==> src/rtl/instr_encoder.sv <==
// Streaming MIPS instruction encoder: accepts decoded instruction requests and
// writes the assembled 32-bit words to consecutive instruction-memory addresses.
module instr_encoder #(
   parameter int DEPTH = 256
) (
   input  logic        clk,
   input  logic        rst,
   input  logic        start,
   input  logic [31:0] base_addr,
   input  logic        in_valid,
   output logic        in_ready,
   input  logic [2:0]  in_kind,
   input  logic [2:0]  in_alufn,
   input  logic [4:0]  in_rs,
   input  logic [4:0]  in_rt,
   input  logic [4:0]  in_rd,
   input  logic [15:0] in_imm,
   input  logic [25:0] in_target,
   input  logic        finish,
   output logic        mem_we,
   output logic [31:0] mem_addr,
   output logic [31:0] mem_wdata,
   output logic        busy,
   output logic        done,
   output logic        err,
   output logic [15:0] count
);

   typedef enum logic [1:0] {IDLE, RUN, WRITE, DONE} state_t;

   localparam logic [16:0] DEPTH_L = 17'(DEPTH);

   state_t      state;
   logic [31:0] base;
   logic        accept;

   function automatic logic is_legal(input logic [2:0] kind, input logic [2:0] alufn);
      logic ok;
      ok = 1'b0;
      case (kind)
         3'd0: ok = (alufn == 3'b010) || (alufn == 3'b110) || (alufn == 3'b000) ||
                    (alufn == 3'b001) || (alufn == 3'b111);
         3'd1, 3'd2, 3'd3, 3'd4, 3'd5: ok = 1'b1;
         default: ok = 1'b0;
      endcase
      return ok;
   endfunction

   function automatic logic [5:0] funct_of(input logic [2:0] alufn);
      logic [5:0] f;
      case (alufn)
         3'b010:  f = 6'b100000;
         3'b110:  f = 6'b100010;
         3'b000:  f = 6'b100100;
         3'b001:  f = 6'b100101;
         3'b111:  f = 6'b101010;
         default: f = 6'b000000;
      endcase
      return f;
   endfunction

   function automatic logic [31:0] encode(input logic [2:0] kind, input logic [2:0] alufn,
                                          input logic [4:0] rs, input logic [4:0] rt,
                                          input logic [4:0] rd, input logic [15:0] imm,
                                          input logic [25:0] target);
      logic [31:0] w;
      case (kind)
         3'd0:    w = {6'b000000, rs, rt, rd, 5'b00000, funct_of(alufn)};
         3'd1:    w = {6'b100011, rs, rt, imm};
         3'd2:    w = {6'b101011, rs, rt, imm};
         3'd3:    w = {6'b000100, rs, rt, imm};
         3'd4:    w = {6'b001000, rs, rt, imm};
         3'd5:    w = {6'b000010, target};
         default: w = 32'd0;
      endcase
      return w;
   endfunction

   // Control decode straight from the state register so reset clears them at once
   assign in_ready = (state == RUN) && ({1'b0, count} < DEPTH_L);
   assign accept   = in_valid && in_ready;
   assign mem_we   = (state == WRITE);
   assign busy     = (state == RUN) || (state == WRITE);
   assign done     = (state == DONE);

   always_ff @(posedge clk or posedge rst) begin
      if (rst) begin
         state     <= IDLE;
         base      <= 32'd0;
         count     <= 16'd0;
         err       <= 1'b0;
         mem_addr  <= 32'd0;
         mem_wdata <= 32'd0;
      end else begin
         case (state)
            IDLE: begin
               if (start) begin
                  base  <= base_addr;
                  count <= 16'd0;
                  err   <= 1'b0;
                  state <= RUN;
               end
            end
            RUN: begin
               // An accept wins over a simultaneous finish; the finish is lost
               if (accept) begin
                  if (is_legal(in_kind, in_alufn)) begin
                     mem_addr  <= base + {14'd0, count, 2'b00};
                     mem_wdata <= encode(in_kind, in_alufn, in_rs, in_rt, in_rd, in_imm, in_target);
                     state     <= WRITE;
                  end else begin
                     err <= 1'b1;
                  end
               end else if (finish) begin
                  state <= DONE;
               end
            end
            WRITE: begin
               count <= count + 16'd1;
               state <= RUN;
            end
            DONE: state <= IDLE;
            default: state <= IDLE;
         endcase
      end
   end

endmodule

==> config.mk <==
export PLATFORM = asap7
export DESIGN_NAME = instr_encoder
export DESIGN_NICKNAME = d
export VERILOG_FILES = /design/src/rtl/instr_encoder.sv
export SDC_FILE = /design/constraint.sdc
export NUM_CORES = 1
export LEC_CHECK = 0
export ABC_AREA = 1
export ABC_CLOCK_PERIOD_IN_PS = 610
export BUFFER_PORTS_ARGS = -buffer_cell BUFx2_ASAP7_75t_R
export CAP_MARGIN = 30
export CORE_ASPECT_RATIO = 1.75
export CORE_MARGIN = 1.5
export CORE_UTILIZATION = 51
export CORNER = TC
export DETAILED_ROUTE_END_ITERATION = 7
export PLACE_DENSITY = 0.76
export SYNTH_ARGS = -nofsm -noshare
export SYNTH_HDL_FRONTEND = slang
export SYNTH_SLANG_ARGS = --single-unit
export TNS_END_PERCENT = 20
==> constraint.sdc <==
# times in ps, capacitances in fF
create_clock -name clk -period 610 [get_ports clk]
set_input_delay 122 -clock clk [delete_from_list [all_inputs] [get_ports clk]]
set_output_delay 122 -clock clk [all_outputs]
set_load 1 [all_outputs]
== Word level (Yosys, flattened, before mapping) ==
Cells that the tools add are included.
W data, S select, Z words.

* Reductions and logical operators: 18
* Equality and inequality tests: 17
* Multiplexer cells: 16
* Shift operators: 0
* Add/sub/neg operators: 2
* Magnitude comparators: 1
* $mul: 0
* Bitwise gates (word level): 0
* Divide/modulo/power cells: 0

{| class="wikitable"
|+ Operators with widths
! kind !! count
|-
| $pmux W32 S6 || 1
|-
| $add A32 B18 Y32 || 1
|-
| $pmux W16 S2 || 1
|-
| $pmux W6 S5 || 1
|-
| $add A16 B1 Y16 const B || 1
|-
| $lt A16 B9 Y1 const B || 1
|-
| $mux W16 || 1
|-
| $eq A3 B3 Y1 const B || 4
|-
| $eq A3 B2 Y1 const B || 3
|-
| $mux W2 || 4
|-
| $pmux W2 S4 || 1
|-
| $eq A3 B1 Y1 const B || 2
|-
| $logic_not A3 Y1 || 2
|-
| $ne A2 B2 Y1 const B || 3
|-
| $reduce_and A3 Y1 || 2
|-
| $logic_or A1 B1 Y1 || 5
|-
| $mux W1 || 5
|-
| $reduce_or A5 Y1 || 1
|-
| $eq A2 B2 Y1 const B || 2
|-
| $pmux W1 S2 || 2
|-
| $reduce_and A2 Y1 || 2
|-
| $reduce_and A4 Y1 || 1
|-
| $reduce_bool A2 Y1 || 2
|-
| $ne A3 B2 Y1 const B || 1
|-
| other kinds (4) || 5
|}

* Bits in latches: 0
* Word-level logic and storage cells: 60
* Input bits: 100
* ROM bits: 0
* Bits in registers: 115
* Bits in writable memories: 0
* Output and inout port bits: 85
* Memories: 0

== Depth between registers and ports, before layout ==
Gate-level depths: netlist (run 1).

* Depth in word-level cells: 11
* Depth in mapped cells: 12
* Depth with buffers taken out: 11

== Least setup slack after synthesis (run 1) ==
Ideal clock, no wire load.

* Kind: input -> register
* From: input port in_kind[2]
* To: register mem_addr[13]
* Arrival: 342.0 ps
* Path slack: 240.8 ps
* Data required time: 582.8 ps
* Path buffers: 2
* Stages on the path: 10
* Path through: BUFx6f NOR2x2 NAND2x2 OR3x1 AND3x2 NAND2x2 NAND2x2 BUFx4f NOR2x1 AOI22x1

* Word-level cells in the longest chain between the ends: 6

{| class="wikitable"
|+ Ends and longest elaborated chain
! what !! RTL line !! text
|-
| start, declared || 12 || <nowiki>input logic [2:0] in_kind,</nowiki>
|-
| $eq A3 B3 Y1, or another cell as far along || 40 || <nowiki>case (kind)</nowiki>
|-
| $reduce_or A5 Y1 || 40 ||
|-
| $pmux W1 S2 (*) || 40 ||
|-
| $mux W1 (*) || 106 || <nowiki>if (accept) begin</nowiki>
|-
| $mux W1 (*) || 95 || <nowiki>case (state)</nowiki>
|-
| $reduce_and A3 Y1 (no line) (*) || -- ||
|-
| end signal, assigned || 108 || <nowiki>mem_addr <= base + {14'd0, count, 2'b00};</nowiki>
|-
| end, declared || 21 || <nowiki>output logic [31:0] mem_addr,</nowiki>
|}

Mark *: on every way between the ends. The rest lies on a longest branch, timed or not. The select of a mux whose other input is x is not followed.
A chain may end at the register's enable or synchronous reset.

== Worst setup path after layout (run 1) ==
* From: register state[1]
* To: output port busy

* Word-level cells in the longest chain between the ends: 2

{| class="wikitable"
|+ Ends and longest elaborated chain
! what !! RTL line !! text
|-
| start, declared || 33 || <nowiki>state_t state;</nowiki>
|-
| start signal, assigned || 88 || <nowiki>state <= IDLE;</nowiki>
|-
| start signal, assigned || 101 || <nowiki>state <= RUN;</nowiki>
|-
| start signal, assigned || 110 || <nowiki>state <= WRITE;</nowiki>
|-
| $eq A2 B1 Y1 or $eq A2 B2 Y1 (tied branches) || 83 || <nowiki>assign busy = (state == RUN) || (state == WRITE);</nowiki>
|-
| $logic_or A1 B1 Y1 (*) || 83 ||
|-
| end, declared || 23 || <nowiki>output logic busy,</nowiki>
|}

Mark *: on every way between the ends. The rest lies on a longest branch, timed or not.

==> metrics.csv, run 1 <==
metric,value,unit
clock_skew,7.086,ps
maxSlewHeadroom,0.4487,
slowest_stage,DFFASRHQNx1,
leakage,98.15,nW
tightestPinTransition,176.4,ps
fin_area,138.6,um2
path_class,reg2out,
pin_count,185,
yosysSeqAreaShare,0.3753,
maxSlewViolCount,0,
fin_hold_ws,53.70,ps
worstPathCellList,INVx1 -> AND2x2 -> INVx1 -> NAND2x1 -> BUFx2,
path_common_cell,INVx1,
endpoint_kind,output port,
core_region_area,219.4,um2
dr.pass1.iters,4,
total_power,1.244,mW
drive_gt1_frac,0.2895,
vdd_ir_drop_max,5.059,mV
rsz0062_at_grt,false,
avgSynthCellArea,0.1253,um2
n_antenna_cell,0,
status,completed,
fin_util,0.6317,
wl,2.571,mm
max_stage_delay,67,ps
gr-usage-all-layers,0.09630,
drt_iter0_markers,188,
clock_sinks,113,
numPortBuffers,183,
max_clock_freq,2288,MHz
dieHeight,22.79,um
grt_pass1_wl,4.012,mm
period_share,0.7164,
start_util,0.5203,
synth_area,114.1,um2
power.density,8973,nW/um2
critPathMaxFanout,16,
synth-seq-cells,113,
cts_buffers,17,
crit_path_start_kind,register,
fin_crit,437.0,ps
wl_per_cell,1.920,um
ys_warn_count,1,
clockRootBuffer,BUFx4,
clk_pin_slew_worst_paths,14,ps
cp_data_arrival_time,315,ps
ant_nets,0,
cts_setup_buffers,0,
grt_pass1_vias,7865,
htree_levels,4,
cts_hold_buf,0,
netlist_instances,911,
route.detailed.drc,0,
cts_buffer_depth,2,
dieWidth,14.31,um
hold_violations,0,
syn2layout_area_growth,21.42,%
hold_path.class,in2async,
placed_area,133.1,um2
finalSetupViolCount,0,
post_drt_via_cell_ratio,6.382,
grt_overflow,0,
nets,1284,
tns,0,ps
die_area,326.1,um2
cts_tree,built,
dr_total_vias,8545,
crit_required,488,ps
fillers,1258,
synth_cell_types,38,
place_hpwl,2.114,mm
clk_latency,86,ps
ctsResizeCount,0,
place_congestion,0.5598,
cap_violations,0,
rows,72,
grt_max_degree,69,
cell usage in the layout, fill, tap and decap left out, types with 19 or more instances in the layout:
cell type	synthesis	final
NOR2x1	109	109
AOI21x1	47	47
XOR2x2	31	31
BUFx10	0	19
TIEHIx1	1	113
AND2x2	51	51
NAND2x1	73	73
OAI21x1	47	47
DFFASRHQNx1	113	113
AO21x1	84	84
BUFx2	36	185
AND3x1	44	44
INVx1	160	159
critical path: cells and delay by family, from the launching register on:
family | cells | cell delay, ps
and+or+nand+nor | 2 | 72
buffers and inverters | 3 | 85
DFF | 1 | 67
area by class of cell:
cell class	count	area [um2]	area share
inverter	164	7.290	0.05260
timing repair buffer	188	14.24	0.1028
sequential	113	42.84	0.3091
clock inverter	7	0.5686	0.004103
tie	114	4.986	0.03598
multi-input combinational	585	60.00	0.4329
tap	144	4.199	0.03030
clock buffer	24	4.476	0.03230
path summary, 6_finish.rpt:
path	startpoint	endpoint	slack, ps	cells after the start
worst max-delay path	state[1]	busy	173	5
worst min-delay path	rst	mem_addr[4]	54	2
worst max register to register	count[9]	mem_addr[27]	177	6
worst min register to register	mem_addr[13]	mem_addr[13]	59	1
max in group asynchronous	rst	base[22]	455	3
min in group clk	base_addr[10]	base[10]	56	2
Yosys cell counts, drive strengths merged:
| cell type | number | area share |
|---|---|---|
| NOR3 | 2 | 0.0028 |
| AOI22 | 2 | 0.0026 |
| XOR2 | 31 | 0.044 |
| FA | 1 | 0.0018 |
| AND2 | 51 | 0.039 |
| OR4 | 1 | 0.00089 |
| AO21 | 98 | 0.077 |
| AOI211 | 2 | 0.0031 |
| AND4 | 8 | 0.0072 |
| DFFASRHQN | 113 | 0.38 |
| AO221 | 6 | 0.0077 |
| NAND3 | 7 | 0.0098 |
| AOI21 | 47 | 0.048 |
| OR2 | 1 | 0.00077 |
| TIELO | 1 | 0.00038 |
| NAND2 | 77 | 0.061 |
| TIEHI | 1 | 0.00038 |
| OR3 | 5 | 0.0038 |
| XNOR2 | 10 | 0.014 |
| OA211 | 1 | 0.0010 |
| NOR2 | 111 | 0.086 |
| BUF | 47 | 0.035 |
| INV | 164 | 0.064 |
| OAI21 | 47 | 0.048 |
| OA21 | 7 | 0.0063 |
| AO32 | 18 | 0.018 |
| AND3 | 45 | 0.035 |
| AO22 | 6 | 0.0069 |
| OAI22 | 1 | 0.0013 |
report_power, final:
part / internal (mW) / switching, mW
sequential: 0.329 / 0.0794
combinational: 0.287 / 0.302
clock: 0.154 / 0.0931
total: 0.769 / 0.475
per-stage QoR:
stage,cells,setup slack [ps]
3_3_place_gp,1307,138.2
3_5_place_dp,1307,130.8
6_report,1339,173.0
4_1_cts,1338,173.4
2_1_floorplan,1023,185.9
5_1_grt,1339,155.5
sequential cells by signal (all words and copies together), names as in the netlist:
signal,cells
state,2
mem_addr,32
mem_wdata,30
err,1
count,16
base,32
routing by layer:
metal	wire length (um)	GRT usage	vias to the layer above
M2	893	0.1977	4602
M5	98	0.02968	2
M4	243	0.03262	91
M1	-	-	3330
M3	1335	0.2083	520
M6	0	0	0
M7	0	0	-
logic make-up (layout without fill, tap and decap cells):
group,count (synthesis),count (layout),share of synthesized area
adder cells (fa/ha/maj),1,1,0.001788
buffers and inverters,211,383,0.09835
XOR/XNOR,41,41,0.05761
AO/OA/AOI/OAI,235,235,0.2201
flip-flops,113,113,0.3753
other,2,114,0.0007664
AND/OR/NAND/NOR,308,308,0.2461
Note: power is estimated with default switching activity, not from simulation.
==> run 2: changes to the inputs <==
- ABC_AREA: 1 -> 0
- ABC_CLOCK_PERIOD_IN_PS: 610 -> 385
- CORE_UTILIZATION: 51 -> 50
- PLACE_DENSITY: 0.76 -> 0.79
- clock period: 610 -> 385 ps (I/O delays scaled with it)
==> metrics.csv, run 2 <==
metric,value,unit
status,finished with violations,
violations,negative setup slack,
synth_area,102.2,um2
tightestPinTransition,153.5,ps
clock_sinks,113,
maxSlewHeadroom,0.5203,
crit_required,461,ps
ff2ff_path_depth,10,
critPathMaxFanout,6,
ant_nets,0,
finalSetupViolCount,1,
yosysMostFrequentCell,DFFASRHQNx1,
clockRootBuffer,BUFx4,
async_flop_share,1.000,
cts_buffers,17,
nets,1137,
fin_hold_ws,15.22,ps
crit_path_start_kind,register,
cts_buffer_depth,2,
max_clock_freq,2591,MHz
htree_levels,4,
cts_hold_buf,0,
wl_m2,765,um
dr_wl_m3,1.266,mm
final_cells,1187,
place_hpwl,1.928,mm
cp.depth,10,
avgSynthCellArea,0.1398,um2
dr.pass1.iters,4,
route.detailed.drc,0,
cp_data_arrival_time,462,ps
vdd_ir_drop_max,6.304,mV
reg2reg_to,mem_addr[26],
syn2layout_area_growth,27.33,%
die_area,302.5,um2
gr-usage-all-layers,0.09599,
place_ws,-2.034,ps
wl_per_cell,2.040,um
leakage,100.4,nW
dr_total_vias,7835,
yosys_most_used_dff,DFFASRHQNx1,
rows,69,
synth-seq-cells,113,
yosysSeqAreaShare,0.4193,
final_common_cell,BUFx2,
clk_pin_slew_worst_paths,14,ps
grt_overflow,0,
pin_count,185,
cap_violations,0,
maxSlewViolCount,0,
netlist_instances,731,
n_antenna_cell,0,
start_util,0.5103,
path_common_cell,MAJx2,
slowest_stage,DFFASRHQNx1,
ys_warn_count,1,
wl,2.421,mm
setup.worst_path.start,count[0],
critPathTopFamily,compound AO/OA/AOI/OAI gates,
dieHeight,21.91,um
final_cell_mix,"BUFx2, DFFASRHQNx1, TIEHIx1",
clock_skew,4.818,ps
worstPathCellList,NOR2x2 -> FAx1 -> MAJx2 -> MAJx2 -> OA21x2 -> OA221x2 -> OA31x2 -> BUFx6f -> OR5x1 -> AND3x1,
synth_cell_types,41,
power.density,15780,nW/um2
yosysTopAreaCellShare,0.4193,
dieWidth,13.81,um
max_stage_delay,76,ps
grt_pass1_vias,7408,
hold_violations,0,
cts_tree,built,
dr_wl_m4,220,um
synth_common_cells,"DFFASRHQNx1, INVx1, OA21x2",
hold_path.class,in2async,
clk_latency,83,ps
fin_crit,385.9,ps
top_regs,"base (32), mem_addr (32), mem_wdata (30)",
post_drt_via_cell_ratio,6.601,
endpoint_kind,register,
period_share,1.002,
grt_max_degree,68,
setup_ws,-0.9319,ps
rsz0062_at_grt,true,
synth_top_cell_by_area,DFFASRHQNx1,
reg2reg_from,count[0],
place_congestion,0.5366,
grt_pass1_wl,3.773,mm
placedCellCount,1150,
drt_iter0_markers,155,
numPortBuffers,183,
path_class,reg2reg,
netlist_top_cells_area,"DFFASRHQNx1, OA21x2, NAND2x1, INVx1, BUFx2",
endpoint,mem_addr[26],
core_region_area,200.2,um2
rrSetupSlack,-0.9,ps
drive_gt1_frac,0.4633,
cp_num_buf_inv,1,
run 2: timing repair:
item	4_1_cts	5_1_grt
pin swaps	8	8
gates cloned	0	0
hold endpoints to repair	0	0
setup endpoints to repair	6	8
resized for setup	3	0
setup buffers	1	4
run 2: cell families (layout without fill, tap and decap cells):
kind of cell	Yosys count	after routing	synth area share
and+or+nand+nor	194	194	0.1728
xor gates and xnor gates	40	40	0.06294
DFF	113	113	0.4193
AOI/OAI and AO/OA	218	218	0.2460
buffers and inverters	150	356	0.07935
other	2	114	0.0008563
adders and majority gates	14	14	0.01870
run 2: layout make-up:
type / count / area (um2)
Fill cell: 1100 / 70.12
Tie cell: 114 / 4.986
Sequential cell: 113 / 42.84
Clock buffer: 25 / 4.578
Inverter: 98 / 4.345
Clock inverter: 7 / 0.5395
Tap cell: 138 / 4.024
Timing Repair Buffer: 226 / 17.57
Multi-Input combinational cell: 466 / 51.21
run 2: report_power, final:
part	switching, mW	internal, mW
Clock	0.150	0.248
Sequential	0.127	0.557
Combinational	0.448	0.523
run 2: how the worst min path moves through the flow:
stage | from | endpoint | slack [ps] | cells past startpoint
finish | rst | mem_wdata[24] | 15 | 2
global route | base_addr[5] | base[5] | 11 | 2
CTS | base_addr[5] | base[5] | 13 | 2
detailed placement | mem_wdata[26] | mem_wdata[26] | 58 | 1
global placement | err | err | 57 | 1
floorplan | err | err | 55 | 1
run 2: per-stage QoR:
step / power, mW / util / instance area [um2] / setup TNS, ps
2_1_floorplan: 1.427 / - / 107.2 / 0
3_3_place_gp: 1.646 / 0.6217 / 124.5 / 0
3_5_place_dp: 1.657 / 0.6217 / 124.5 / -2.034
4_1_cts: 2.056 / 0.6480 / 129.7 / -3.855
5_1_grt: 2.130 / 0.6498 / 130.1 / -32.23
6_report: 2.053 / 0.6498 / 130.1 / -0.9319
run 2: metal layers:
layer	share of wire	up-vias	GRT usage
M7	0	-	0
M6	0	0	0
M5	0.069	0	0.04744
M4	0.091	123	0.02731
M3	0.52	484	0.2104
M2	0.32	4251	0.1819
M1	-	2977	-
==> run 3: changes to the inputs <==
- CELL_PAD_IN_SITES_DETAIL_PLACEMENT: not set -> 1
- CELL_PAD_IN_SITES_GLOBAL_PLACEMENT: not set -> 1
- CORE_MARGIN: 1.5 -> 1
- CORE_UTILIZATION: 50 -> 39
- PLACE_DENSITY: 0.79 -> not set
- PLACE_DENSITY_LB_ADDON: not set -> 0.1
==> metrics.csv, run 3 (same netlist as run 2, synthesis figures left out) <==
metric,value,unit
slowest_stage,DFFASRHQNx1,
n_antenna_cell,0,
rrSetupSlack,6,ps
ff2ff_path_depth,9,
endpoint,mem_addr[28],
path_class,reg2reg,
gr-usage-all-layers,0.09592,
endpoint_kind,register,
die_area,333.2,um2
place_hpwl,2.001,mm
hold_violations,0,
dr_wl_m4,211,um
wl,2.590,mm
fin_crit,378.8,ps
vdd_ir_drop_max,4.367,mV
numPortBuffers,183,
cts_hold_buf,0,
cap_violations,0,
crit_path_start_kind,register,
max_stage_delay,73,ps
final_cell_mix,"BUFx2, DFFASRHQNx1, TIEHIx1",
dieHeight,23.41,um
dr.pass1.iters,4,
htree_levels,4,
reg2reg_to,mem_addr[28],
cp.depth,9,
critPathTopFamily,compound AO/OA/AOI/OAI gates,
clock_skew,7.508,ps
max_clock_freq,2640,MHz
maxSlewHeadroom,0.5560,
finalSetupViolCount,0,
clock_sinks,113,
cts_buffer_depth,2,
dr_wl_m3,1.393,mm
syn2layout_area_growth,31.63,%
power.density,16760,nW/um2
p_int,1.496,mW
dieWidth,14.23,um
cts_tree,built,
clk_latency,79,ps
wl_m2,899,um
reg2reg_from,count[1],
pwr-share-clk,0.255,
grt_pass1_wl,4.004,mm
dr_total_vias,7818,
nets,1150,
pwr-share-seq,0.303,
wl_per_cell,2.123,um
grt_pass1_vias,7633,
status,completed,
critPathMaxFanout,7,
crit_required,453,ps
multi_input_comb_area,51.21,um2
drive_gt1_frac,0.4699,
combPwrFrac,0.442,
worstPathCellList,INVx2 -> FAx1 -> MAJx2 -> MAJx2 -> OA21x2 -> OA221x2 -> OA31x2 -> OR5x1 -> OA211x2,
drt_iter0_markers,150,
rsz0062_at_grt,true,
switching_share,0.3363,
start_util,0.3925,
cp_num_buf_inv,1,
maxSlewViolCount,0,
post_drt_via_cell_ratio,6.408,
path_common_cell,MAJx2,
place_congestion,0.5681,
net-switching-power,0.7581,mW
leakage,106.9,nW
cts_buffers,17,
core_region_area,260.3,um2
pin_count,185,
ant_nets,0,
route.detailed.drc,0,
clk_pin_slew_worst_paths,11,ps
final_common_cell,BUFx2,
hold_path.class,in2reg,
clockRootBuffer,BUFx8,
top_regs,"base (32), mem_addr (32), mem_wdata (30)",
register_area,42.84,um2
grt_max_degree,68,
tightestPinTransition,142.1,ps
setup.worst_path.start,count[1],
grt_overflow,0,
fillers,1866,
period_share,0.9839,
total_power,2.254,mW
rows,79,
tns,0,ps
cp_data_arrival_time,447,ps
-- run 3: changes by cell type in the layout (fill, tap and decap cells not counted), sizes merged --
| cell | delta |
|---|---|
| INV | -3 |
| BUF | +16 |
-- run 3: worst min-delay path by stage --
| stage | start | to | slack, ps | cells after the start |
|---|---|---|---|---|
| 3_5_place_dp | mem_wdata[26] | mem_wdata[26] | 58 | 1 |
| 4_1_cts | base_addr[5] | base[5] | 17 | 2 |
| 2_1_floorplan | err | err | 55 | 1 |
| 5_1_grt | base_addr[2] | base[2] | 17 | 2 |
| 6_report | base_addr[2] | base[2] | 22 | 2 |
| 3_3_place_gp | mem_wdata[26] | mem_wdata[26] | 56 | 1 |
-- run 3: power groups by stage --
stage	clock network, mW	registers, mW	logic [mW]
final	0.575	0.682	0.997
after global routing	0.596	0.695	1.05
after CTS	0.581	0.685	1.00
after detailed placement	0	0.691	0.995
after global placement	0	0.689	0.991
after floorplan	0	0.666	0.760
-- run 3: routing by layer --
layer	vias up	part of all wire	GRT usage
M7	-	0	0
M3	365	0.54	0.2119
M1	3003	-	-
M6	0	0	0
M5	2	0.033	0.03139
M4	86	0.081	0.03243
M2	4362	0.35	0.1898
-- run 3: layout make-up --
cell class,instances,share of cell area
multi-input cells,466,0.3808
flip-flops and latches,113,0.3186
repair buffers,239,0.1400
clock buffers,28,0.05454
tie cells,114,0.03708
well taps,158,0.03426
inverters,98,0.03231
clock inverters,4,0.002494
-- run 3: what timing repair did --
| item | in CTS | in global routing |
|---|---|---|
| resized for setup | 2 | 1 |
| pin swaps | 0 | 15 |
| setup buffers | 1 | 7 |
| endpoints found under the setup margin | 6 | 10 |
-- run 3: through the flow --
stage	instance area [um2]	hold slack [ps]	cells	setup WS, ps	util
after floorplan	107.2	54.74	843	3.750	-
after CTS	133.8	17.46	1213	-9.075	0.5141
after global placement	126.0	56.40	1180	-1.848	0.4841
after detailed placement	126.0	57.97	1180	-5.899	0.4841
after global routing	134.5	16.67	1220	-4.325	0.5166
final	134.5	21.76	1220	6.206	0.5166
